$ cat config.mk
export PLATFORM = asap7
export DESIGN_NAME = instr_seq
export DESIGN_NICKNAME = d
export VERILOG_FILES = /design/src/rtl/instr_seq.sv
export SDC_FILE = /design/constraint.sdc
export NUM_CORES = 1
export LEC_CHECK = 0
export BUFFER_PORTS_ARGS = -buffer_cell BUFx4_ASAP7_75t_R
export CAP_MARGIN = 20
export CORE_MARGIN = 2.5
export CORE_UTILIZATION = 44
export CORNER = WC
export CTS_CLUSTER_SIZE = 8
export DETAILED_ROUTE_END_ITERATION = 8
export PLACE_DENSITY = 0.65
export SYNTH_ARGS = -nofsm -noshare
export SYNTH_HDL_FRONTEND = slang
export SYNTH_SLANG_ARGS = --single-unit
export TNS_END_PERCENT = 30
$ cat constraint.sdc
# times in ps, capacitances in fF
create_clock -name clk -period 599 [get_ports clk]
set_input_delay 119.8 -clock clk [delete_from_list [all_inputs] [get_ports clk]]
set_output_delay 119.8 -clock clk [all_outputs]
set_load 2 [all_outputs]
$ cat src/rtl/instr_seq.sv
// Instruction sequencer: buffers up to DEPTH {word, hold} entries and plays them onto the core's instru port.
// Optional INSTR_SEQ_STALL_EN adds a stall input that freezes playback in place.
module instr_seq #(
  parameter int IW     = 32,
  parameter int DEPTH  = 16,
  parameter int HOLD_W = 16,
  localparam int CW    = $clog2(DEPTH + 1),
  localparam int AW    = $clog2(DEPTH)
) (
  input  logic              clk,
  input  logic              rst,
  input  logic              wr_en,
  input  logic [IW-1:0]     wr_data,
  input  logic [HOLD_W-1:0] wr_hold,
  input  logic              clear,
  input  logic              start,
  input  logic              stop,
  input  logic              loop,
`ifdef INSTR_SEQ_STALL_EN
  input  logic              stall,
`endif
  output logic [IW-1:0]     instru,
  output logic              instr_valid,
  output logic              busy,
  output logic              done,
  output logic              full,
  output logic [CW-1:0]     count
);

  typedef enum logic [1:0] {IDLE, PLAY, DONE} state_t;

  localparam logic [AW-1:0] FIRST = '0;

  state_t            state;
  logic [AW-1:0]     rd_idx;
  logic [HOLD_W-1:0] hold_cnt;
  logic              loop_q;

  logic [IW-1:0]     data_mem [DEPTH];
  logic [HOLD_W-1:0] hold_mem [DEPTH];

  logic              stall_i;
  logic              wr_ok;
  logic              last;
  logic [AW-1:0]     nxt_idx;

`ifdef INSTR_SEQ_STALL_EN
  assign stall_i = stall;
`else
  assign stall_i = 1'b0;
`endif

  assign full    = (count == CW'(DEPTH));
  // A write only lands when neither clear nor start claims the cycle.
  assign wr_ok   = (state == IDLE) && !clear && !start && wr_en && !full;
  assign last    = (rd_idx == AW'(count - CW'(1)));
  assign nxt_idx = rd_idx + AW'(1);

  always_ff @(posedge clk) begin
    if (wr_ok) begin
      data_mem[count[AW-1:0]] <= wr_data;
      hold_mem[count[AW-1:0]] <= wr_hold;
    end
  end

  always_ff @(posedge clk or negedge rst) begin
    if (!rst) begin
      state       <= IDLE;
      count       <= '0;
      rd_idx      <= '0;
      hold_cnt    <= '0;
      loop_q      <= 1'b0;
      instru      <= '0;
      instr_valid <= 1'b0;
      busy        <= 1'b0;
      done        <= 1'b0;
    end else begin
      case (state)
        IDLE: begin
          done <= 1'b0;
          if (clear) begin
            count <= '0;
          end else if (start) begin
            if (count != '0) begin
              state       <= PLAY;
              loop_q      <= loop;
              rd_idx      <= FIRST;
              hold_cnt    <= hold_mem[FIRST];
              instru      <= data_mem[FIRST];
              instr_valid <= 1'b1;
              busy        <= 1'b1;
            end
          end else if (wr_ok) begin
            count <= count + CW'(1);
          end
        end
        PLAY: begin
          if (stop) begin
            state       <= IDLE;
            instru      <= '0;
            instr_valid <= 1'b0;
            busy        <= 1'b0;
          end else if (!stall_i) begin
            if (hold_cnt != '0) begin
              hold_cnt <= hold_cnt - HOLD_W'(1);
            end else if (last) begin
              if (loop_q) begin
                rd_idx   <= FIRST;
                hold_cnt <= hold_mem[FIRST];
                instru   <= data_mem[FIRST];
              end else begin
                state       <= DONE;
                instru      <= '0;
                instr_valid <= 1'b0;
                busy        <= 1'b0;
                done        <= 1'b1;
              end
            end else begin
              rd_idx   <= nxt_idx;
              hold_cnt <= hold_mem[nxt_idx];
              instru   <= data_mem[nxt_idx];
            end
          end
        end
        DONE: begin
          done  <= 1'b0;
          state <= IDLE;
        end
        default: state <= IDLE;
      endcase
    end
  end

endmodule

==> results of run 1 <==
-- area by class of cell --
type	instances	area, um^2	share of cell area, %
Clock buffer	149	37.8	6.05
Sequential cell	830	247	39.5
Tie cell	62	2.71	0.433
Timing Repair Buffer	317	32.8	5.24
Inverter	219	9.80	1.57
Clock inverter	6	2.39	0.382
Multi-Input combinational cell	2870	283	45.3
Tap cell	331	9.65	1.54
-- power by group --
group          internal, mW  leakage (nW)  switching, mW
clock network          1.05           839          0.577
logic                 0.503          5200          0.404
registers              1.53          2630         0.0966
-- stage by stage --
step / std cells / TNS (ps)
floorplan: 4382 / 0
global placement: 4622 / 0
detailed placement: 4622 / 0
CTS: 4781 / 0
global route: 4784 / -120
finish: 4784 / -42.4
-- worst min-delay path, cell delays in order --
cell	delay, ps
BUFx4	36
AND3x1	24
AO21x1	26
-- state kept, by name, indices dropped and copies added (netlist names) --
register  count
busy          1
count         5
data_mem    512
done          1
hold_cnt     16
hold_mem    256
instru       32
loop_q        1
rd_idx        4
state         2
-- Yosys cell counts (7+ instances only) --
master	count	share of area (%)
OAI22x1	22	0.56
XNOR2x2	9	0.25
OR3x1	78	1.2
XOR2x2	7	0.20
OR2x2	9	0.14
DFFHQNx1	768	39
OA222x2	7	0.21
AND4x1	61	1.1
AO221x1	63	1.6
AO22x1	64	1.5
NAND2x1	521	8.0
AOI211x1	10	0.31
BUFx3	12	0.18
AND3x1	41	0.63
AND2x2	66	1.0
AOI21x1	22	0.45
NOR2x1	294	4.5
OAI21x1	76	1.6
AO21x1	608	9.3
INVx1	217	1.7
OA22x2	13	0.33
BUFx2	381	4.9
DFFASRHQNx1	62	4.1
OA21x2	698	12
OA211x2	91	1.9
OR4x1	39	0.70
AO32x1	42	0.86
-- cell usage in the layout (no fill, tap or decap), drive strengths merged, types with 13 or more instances in the layout --
| master | Yosys | layout |
|---|---|---|
| OA22 | 13 | 13 |
| DFFASRHQN | 62 | 62 |
| TIEHI | 1 | 62 |
| OAI21 | 76 | 76 |
| AND3 | 43 | 43 |
| OA21 | 698 | 698 |
| OA211 | 91 | 91 |
| OR4 | 39 | 39 |
| AO22 | 64 | 64 |
| AND4 | 61 | 61 |
| BUF | 401 | 466 |
| OR3 | 78 | 78 |
| AO221 | 63 | 63 |
| DFFHQN | 768 | 768 |
| AO32 | 42 | 42 |
| INV | 219 | 221 |
| NAND2 | 524 | 524 |
| AND2 | 66 | 66 |
| OAI22 | 22 | 22 |
| AOI21 | 22 | 22 |
| AO21 | 608 | 608 |
| NOR2 | 294 | 294 |
-- cells by family (layout without fill, tap and decap cells) --
kind of cell,after synthesis,count (layout)
compound gates,1725,1725
xor+xnor,18,18
buf+inv,620,691
flops,830,830
other cells,1,62
simple gates,1127,1127
-- metal layers --
metal,wire length (um),vias up,track usage (%)
M1,-,15025,-
M2,5880,23222,25.7
M3,6920,2715,20.2
M4,1870,287,3.10
M5,345,6,1.93
M6,4,2,0
M7,2,-,0
-- how the worst min path moves through the flow --
stage                     start            endpoint  slack, ps  cells past startpoint
3_3_place_gp   busy$_DFFE_PN0P_    busy$_DFFE_PN0P_         95                      1
2_1_floorplan  busy$_DFFE_PN0P_    busy$_DFFE_PN0P_         79                      1
3_5_place_dp   busy$_DFFE_PN0P_    busy$_DFFE_PN0P_         94                      1
6_report                   loop  loop_q$_DFFE_PN0P_         15                      3
4_1_cts                    loop  loop_q$_DFFE_PN0P_        0.3                      3
5_1_grt                    loop  loop_q$_DFFE_PN0P_        0.3                      3
-- timing repair --
action                                 4_1_cts  5_1_grt
setup buffers                                3        3
setup endpoints to repair                    5       34
endpoints found under the hold margin       20        0
resized for setup                            5       23
gates cloned                                 0        1
pin swaps                                    0        2
hold buffers                                 1        0
==> flow_summary_export.csv, run 1 <==
group,metric,value,unit
sta,period_needed,609,ps
detailed_routing,vias,41257,
sta,worstMarginPinSlew,267,ps
sta,setup_slack,-9.75,ps
sta,hold_viol,0,
synthesis,synth.ff_latch_count,830,
floorplan,rows,132,
worst_setup_path,path_buf_inv,4,
clock_tree,cts_tree,"built",
synthesis,ys_warn_count,1,
synthesis,synth_fa_ha_area_share,0,%
worst_setup_path,critPathLaunch,"rd_idx[1]$_DFFE_PN0P_",
worst_setup_path,cp-start-kind,"register",
clock_tree,ctsHtreeMaxLevel,3,
clock_tree,clk_pin_slew,17,ps
synthesis,syn_inst,4321,
finish,post-route-util,48.8,%
synthesis,synth-compound-area-share,31.3,%
worst_setup_path,end_kind,"register",
clock_tree,cts_buffer_depth,3,
detailed_routing,detail-route-antenna-nets,0,
synthesis,ys_seq_area_share,43.4,%
synthesis,synth-async-reset-ratio,7.47,%
finish,insertedDiodeCount,0,
worst_setup_path,cp.arrival,756,ps
worst_setup_path,r2r_start,"rd_idx[1]$_DFFE_PN0P_",
sta,fmaxAchievable,1640,MHz
clock_tree,cts_made_buffers,113,
power_and_ir_drop,vdd_drop_max,2.97,mV
place,post_dp_cell_area,584,um^2
clock_tree,worstSkewPairLatency,171,ps
worst_setup_path,cpPeakStageDelay,104,ps
synthesis,synthFlopType,"DFFHQNx1",
grt,grt_max_degree,61,
synthesis,synth_comb_area_leader,"compound AO/OA/AOI/OAI gates",
synthesis,synthDistinctLibCells,47,
sta,worst_hold_slack,15.4,ps
worst_setup_path,critical_path_class,"reg -> reg",
detailed_routing,finalWirelength,15.0,mm
floorplan,fp.dieH,41.0,um
worst_setup_path,path_cells,"BUFx6f > BUFx10 > INVx2 > BUFx6f > OA211x2 > AOI21x1 > OA211x2 > OR3x1 > AO32x1 > OA21x2",
place,dpl.hpwl,9.58,mm
power_and_ir_drop,power_density,6660,nW/um^2
worst_setup_path,reg2reg_setup_slack,-10,ps
synthesis,synthSimpleGateAreaFrac,17.8,%
floorplan,initial_core_util,44.5,%
detailed_routing,drc,0,
place,numPortBuffers,95,
run,max-cap-violations,0,
sta,finalMaxSlewViolations,0,
grt,grt_remaining_overflow,0,
detailed_routing,routedWlPerCell,3.14,um
clock_tree,cts_root_buffer,"BUFx8",
floorplan,fp.dieW,41.0,um
worst_setup_path,critPathRequiredTime,746,ps
min_path,worstHoldPathType,"in -> reg",
sta,slew_headroom,16.7,%
finish,fin_nets,4468,
grt,grt_pass1_vias,35274,
detailed_routing,drtIter0Drc,881,
synthesis,synth_xor_xnor_area_share,0.511,%
worst_setup_path,rr_endpoint,"instru[16]$_DFFE_PN0P_",
grt,grt_first_pass_wirelength,21.7,mm
clock_tree,cts.sinks,830,
floorplan,dieArea,1680,um^2
sta,clock-skew-final,20.5,ps
place,dpl_worst_slack,12.9,ps
sta,final-setup-viol-count,7,
grt,grtUsageTotal,10.4,%
worst_setup_path,cp_num_cells,10,
worst_setup_path,reg2reg_depth,10,
synthesis,syn_avg_cell_area,0.132,um^2
finish,fillers,6263,
worst_setup_path,cpMaxStageDelayCell,"DFFASRHQNx1",
detailed_routing,vias_per_cell,8.62,
power_and_ir_drop,finalPower,4.17,mW
synthesis,synth_area,570,um^2
worst_setup_path,worst-path-max-fanout,38,
outcome,status,"complete, but fails checks",
finish,drive_above_1_share,31.4,%
power_and_ir_drop,p_leak,8670,nW
finish,area_growth,9.74,%
sta,period_share,102,%
floorplan,io_pins,96,
worst_setup_path,crit_path_end,"instru[16]$_DFFE_PN0P_",
place,place.gp.congestion,0.576,
detailed_routing,firstDrtPassIters,4,
worst_setup_path,path_delay_family,"compound AO/OA/AOI/OAI gates",
finish,fin_area,626,um^2
outcome,violations,"setup timing",
sta,grt_setup_unrepaired,"yes",
floorplan,coreArea,1280,um^2
Note: power is estimated with default switching activity, not from simulation.
==> run 2, diff against run 1 <==
SETUP_SLACK_MARGIN = 50.0   (was not set)
==> flow_summary_export.csv, run 2 (same netlist as run 1, synthesis figures left out) <==
group,metric,value,unit
floorplan,fp.dieH,41.0,um
finish,drive_above_1_share,32.0,%
power_and_ir_drop,power_density,6600,nW/um^2
worst_setup_path,path_buf_inv,3,
sta,fmaxAchievable,1690,MHz
detailed_routing,routedWlPerCell,3.16,um
worst_setup_path,critPathRequiredTime,721,ps
place,dpl.hpwl,9.48,mm
power_and_ir_drop,vdd_drop_max,2.86,mV
worst_setup_path,path_cells,"BUFx2 > XNOR2x2 > INVx1 > OR3x2 > AND5x2 > BUFx6f > OR4x1 > OR4x1 > NAND2x2",
finish,area_growth,10.8,%
detailed_routing,drtIter0Drc,980,
detailed_routing,vias,41387,
floorplan,io_pins,96,
floorplan,dieArea,1680,um^2
worst_setup_path,cpMaxStageDelayCell,"DFFASRHQNx1",
sta,finalMaxSlewViolations,0,
detailed_routing,vias_per_cell,8.60,
floorplan,fp.dieW,41.0,um
place,post_dp_cell_area,584,um^2
worst_setup_path,path_delay_family,"simple AND/OR/NAND/NOR gates",
sta,hold_viol,0,
power_and_ir_drop,p_leak,8870,nW
clock_tree,cts_root_buffer,"BUFx8",
floorplan,coreArea,1280,um^2
worst_setup_path,end_kind,"register",
floorplan,rows,132,
worst_setup_path,critical_path_class,"reg -> reg",
worst_setup_path,reg2reg_setup_slack,9,ps
grt,grtUsageTotal,10.4,%
sta,period_share,98.5,%
clock_tree,ctsHtreeMaxLevel,3,
worst_setup_path,path_common_cell,"OR4x1",
grt,grt_pass1_vias,34930,
clock_tree,cts_tree,"built",
clock_tree,cts.sinks,830,
grt,grt_max_degree,53,
detailed_routing,firstDrtPassIters,4,
finish,largest_reg_flops,512,
clock_tree,worstSkewPairLatency,171,ps
worst_setup_path,cpPeakStageDelay,109,ps
finish,fillers,6233,
min_path,worstHoldPathType,"in -> reg",
sta,grt_setup_unrepaired,"yes",
detailed_routing,drc,0,
sta,final-setup-viol-count,0,
finish,fin_area,632,um^2
clock_tree,cts_buffer_depth,3,
detailed_routing,finalWirelength,15.2,mm
outcome,status,"finished, final reports clean",
clock_tree,clk_pin_slew,18,ps
finish,fin_nets,4503,
finish,final_cell_mix,"DFFHQNx1, OA21x2, AO21x1",
grt,grt_remaining_overflow,0,
clock_tree,cts_made_buffers,113,
worst_setup_path,cp.arrival,712,ps
place,numPortBuffers,95,
floorplan,initial_core_util,44.5,%
sta,setup_tns,0,ps
finish,insertedDiodeCount,0,
place,place.gp.congestion,0.578,
detailed_routing,detail-route-antenna-nets,0,
sta,slew_headroom,36.3,%
sta,worstMarginPinSlew,204,ps
worst_setup_path,cp-start-kind,"register",
sta,period_needed,590,ps
sta,clock-skew-final,22.8,ps
run,max-cap-violations,0,
finish,layout_commonest_cell,"DFFHQNx1",
grt,grt_first_pass_wirelength,21.6,mm
worst_setup_path,worst-path-max-fanout,18,
[run 2: changes by cell type in the layout (fill, tap and decap cells not counted), moves of 6 or more]
cell and delta:
BUFx6f +24, AND2x2 -6, AND2x4 +6, BUFx5 -11
BUFx3 -7, BUFx2 +7
[run 2: worst register-to-register path, stage by stage (launching register included)]
cell and delay, ps:
DFFASRHQNx1 109, BUFx2 44, XNOR2x2 46, INVx1 20
OR3x2 72, AND5x2 56, BUFx6f 37, OR4x1 67
OR4x1 69, NAND2x2 22
[run 2: report_power, final]
group | total, mW | switching, mW | internal [mW] | leakage (nW)
Sequential | 1.63 | 0.0993 | 1.53 | 2630
Clock | 1.62 | 0.567 | 1.05 | 834
Combinational | 0.924 | 0.406 | 0.512 | 5410
Total | 4.17 | 1.07 | 3.09 | 8870
[run 2: final timing paths]
kind / start / to / cells past startpoint
min: loop / loop_q$_DFFE_PN0P_ / 3
min reg2reg: hold_mem[5][2]$_DFFE_PP_ / hold_mem[5][2]$_DFFE_PP_ / 2
min in group asynchronous: rst / instru[7]$_DFFE_PN0P_ / 3
max in group asynchronous: rst / hold_cnt[6]$_DFFE_PN0P_ / 4
max reg2reg: rd_idx[2]$_DFFE_PN0P_ / hold_cnt[4]$_DFFE_PN0P_ / 9
max: rd_idx[2]$_DFFE_PN0P_ / hold_cnt[4]$_DFFE_PN0P_ / 9
[run 2: layout make-up]
| cell class | instances | area [um^2] | area share [%] |
|---|---|---|---|
| Multi-Input combinational cell | 2871 | 284 | 45.0 |
| Sequential cell | 830 | 247 | 39.2 |
| Timing Repair Buffer | 350 | 38.4 | 6.07 |
| Clock buffer | 146 | 38.1 | 6.03 |
| Inverter | 219 | 9.90 | 1.57 |
| Tap cell | 331 | 9.65 | 1.53 |
| Tie cell | 62 | 2.71 | 0.429 |
| Clock inverter | 4 | 1.40 | 0.222 |
| Timing Repair inverter | 1 | 0.0875 | 0.0138 |
[run 2: per-stage QoR]
| step | total power [mW] | worst slack, ps | hold slack [ps] | std cells | util, % |
|---|---|---|---|---|---|
| 6_report | 4.17 | 8.69 | 15.0 | 4814 | 49.3 |
| 5_1_grt | 4.28 | 5.29 | 2.53 | 4814 | 49.3 |
| 4_1_cts | 4.16 | 20.3 | 2.48 | 4791 | 49.0 |
| 3_5_place_dp | 2.56 | 2.90 | 95.2 | 4617 | 45.6 |
| 3_3_place_gp | 2.56 | 8.27 | 94.9 | 4617 | 45.6 |
| 2_1_floorplan | 2.37 | 41.8 | 79.5 | 4382 | - |
[run 2: routing by layer]
metal	GRT usage, %	routed length, um	vias to the layer above
M3	20.4	7030	2746
M7	0	0	-
M5	1.80	295	0
M2	25.5	5990	23284
M6	0	0	0
M4	2.91	1880	264
M1	-	-	15093
[run 2: what timing repair did]
| item | 4_1_cts | 5_1_grt |
|---|---|---|
| setup buffers | 19 | 15 |
| gates resized for setup | 51 | 47 |
| hold endpoints to repair | 30 | 0 |
| hold buffers | 3 | 0 |
| cloned | 2 | 8 |
| pin swaps | 4 | 8 |
| setup endpoints to repair | 58 | 280 |
==> run 3, diff against run 2 <==
CORE_ASPECT_RATIO = 0.5   (was not set)
SKIP_CTS_REPAIR_TIMING = 1   (was not set)
==> flow_summary_export.csv, run 3 (same netlist as run 1, synthesis figures left out) <==
group,metric,value,unit
detailed_routing,routed-wl-m4,1.88,mm
finish,drive_above_1_share,32.4,%
worst_setup_path,crit_path_end,"instru[9]$_DFFE_PN0P_",
floorplan,dieArea,1700,um^2
sta,final-setup-viol-count,0,
detailed_routing,routedWlPerCell,3.21,um
sta,worstMarginPinSlew,211,ps
sta,worst_hold_slack,19.6,ps
clock_tree,ctsHtreeMaxLevel,3,
place,place.gp.congestion,0.572,
sta,fmaxAchievable,1720,MHz
run,max-cap-violations,0,
finish,fillers,6044,
worst_setup_path,critPathRequiredTime,719,ps
min_path,worstHoldPathType,"in -> async",
finish,final_cell_mix,"DFFHQNx1, OA21x2, AO21x1",
power_and_ir_drop,switchingPower,1.06,mW
sta,grt_setup_unrepaired,"yes",
place,dpl.hpwl,9.51,mm
finish,insertedDiodeCount,0,
clock_tree,cts_tree,"built",
worst_setup_path,r2r_start,"rd_idx[0]$_DFFE_PN0P_",
finish,stdcell_count,4782,
finish,area_growth,13.5,%
finish,fin_area,647,um^2
place,numPortBuffers,95,
floorplan,fp.dieW,55.9,um
worst_setup_path,reg2reg_setup_slack,17,ps
worst_setup_path,reg2reg_depth,9,
grt,grt_max_degree,52,
power_and_ir_drop,p_leak,9370,nW
finish,layout_commonest_cell,"DFFHQNx1",
floorplan,fp.dieH,30.5,um
detailed_routing,detail-route-antenna-nets,0,
grt,grt_remaining_overflow,0,
worst_setup_path,rr_endpoint,"instru[9]$_DFFE_PN0P_",
worst_setup_path,worst-path-max-fanout,38,
power_and_ir_drop,power_density,7130,nW/um^2
worst_setup_path,cp.arrival,702,ps
floorplan,io_pins,96,
detailed_routing,drtIter0Drc,950,
worst_setup_path,end_kind,"register",
detailed_routing,finalWirelength,15.4,mm
worst_setup_path,cp-start-kind,"register",
worst_setup_path,critPathLaunch,"rd_idx[0]$_DFFE_PN0P_",
sta,hold_viol,0,
sta,finalMaxSlewViolations,0,
grt,grtUsageTotal,10.3,%
worst_setup_path,critical_path_class,"reg -> reg",
outcome,status,"finished, final reports clean",
sta,period_needed,582,ps
detailed_routing,drc,0,
place,dp.cells,4577,
clock_tree,worstSkewPairLatency,138,ps
sta,setup_tns,0,ps
detailed_routing,vias,42326,
sta,period_share,97.1,%
clock_tree,cts_made_buffers,113,
power_and_ir_drop,power_frac_comb,19.9,%
grt,grt_first_pass_wirelength,22.0,mm
clock_tree,cts_buffer_depth,3,
power_and_ir_drop,power_frac_clock,44.8,%
power_and_ir_drop,vdd_drop_max,3.63,mV
clock_tree,cts_root_buffer,"BUFx16f",
detailed_routing,wl_m2,5.83,mm
sta,slew_headroom,34.0,%
clock_tree,clk_pin_slew,17,ps
sta,clock-skew-final,15.4,ps
finish,fin_nets,4529,
finish,largest_reg_flops,512,
detailed_routing,firstDrtPassIters,4,
floorplan,initial_core_util,44.7,%
detailed_routing,vias_per_cell,8.85,
grt,grt_pass1_vias,36031,
clock_tree,cts.sinks,830,
power_and_ir_drop,p_sw_share,22.9,%
power_and_ir_drop,cellInternalPower,3.55,mW
floorplan,coreArea,1280,um^2
detailed_routing,wl_m3,7.16,mm
floorplan,rows,93,
place,post_dp_cell_area,584,um^2
power_and_ir_drop,p_seq_share,35.3,%
run 3: how the worst min path moves through the flow:
stage / from / end / slack [ps] / cells after the start
final: rst / state[1]$_DFFE_PN0P_ / 20 / 1
after global routing: rst / done$_DFFE_PN0P_ / 17 / 1
after CTS: rst / rd_idx[0]$_DFFE_PN0P_ / 10 / 1
after detailed placement: busy$_DFFE_PN0P_ / busy$_DFFE_PN0P_ / 86 / 1
after global placement: busy$_DFFE_PN0P_ / busy$_DFFE_PN0P_ / 86 / 1
after floorplan: busy$_DFFE_PN0P_ / busy$_DFFE_PN0P_ / 79 / 1
run 3: layout make-up:
cell class / count / area (um^2) / area share (%)
repair buffers: 378 / 42.6 / 6.59
tie cells: 62 / 2.71 / 0.419
flip-flops and latches: 830 / 247 / 38.2
clock buffers: 140 / 51.1 / 7.90
clock inverters: 2 / 0.758 / 0.117
inverters: 219 / 9.81 / 1.52
well taps: 281 / 8.19 / 1.27
multi-input cells: 2870 / 285 / 44.0
run 3: power by group through the flow:
stage,Clock [mW],Sequential [mW],Combinational (mW)
floorplan,0,1.65,0.720
global placement,0,1.66,0.885
detailed placement,0,1.66,0.890
CTS,2.07,1.63,0.895
global route,2.12,1.64,0.955
finish,2.07,1.63,0.918
run 3: worst max-delay path: stages (launching register included):
cell         delay, ps
DFFASRHQNx1         97
BUFx3               50
BUFx12f             38
AND2x4              57
BUFx6f              35
AO221x1             57
OA211x2             51
OR3x1               48
AO32x1              50
OA21x2              37
run 3: metal layers:
metal	part of all wire [%]	GRT usage, %	up-vias
M1	-	-	15133
M2	38	24.9	23829
M3	47	20.5	3022
M4	12	2.31	336
M5	3.2	2.26	6
M6	0.026	0	0
M7	0	0	-
run 3: through the flow:
step                      utilization (%)  setup WS, ps  power [mW]
after floorplan                         -          41.8        2.37
after global placement               45.7          11.2        2.54
after detailed placement             45.7          10.3        2.55
after CTS                            49.8         -4.52        4.59
after global routing                 50.7          17.6        4.72
final                                50.7          17.1        4.61
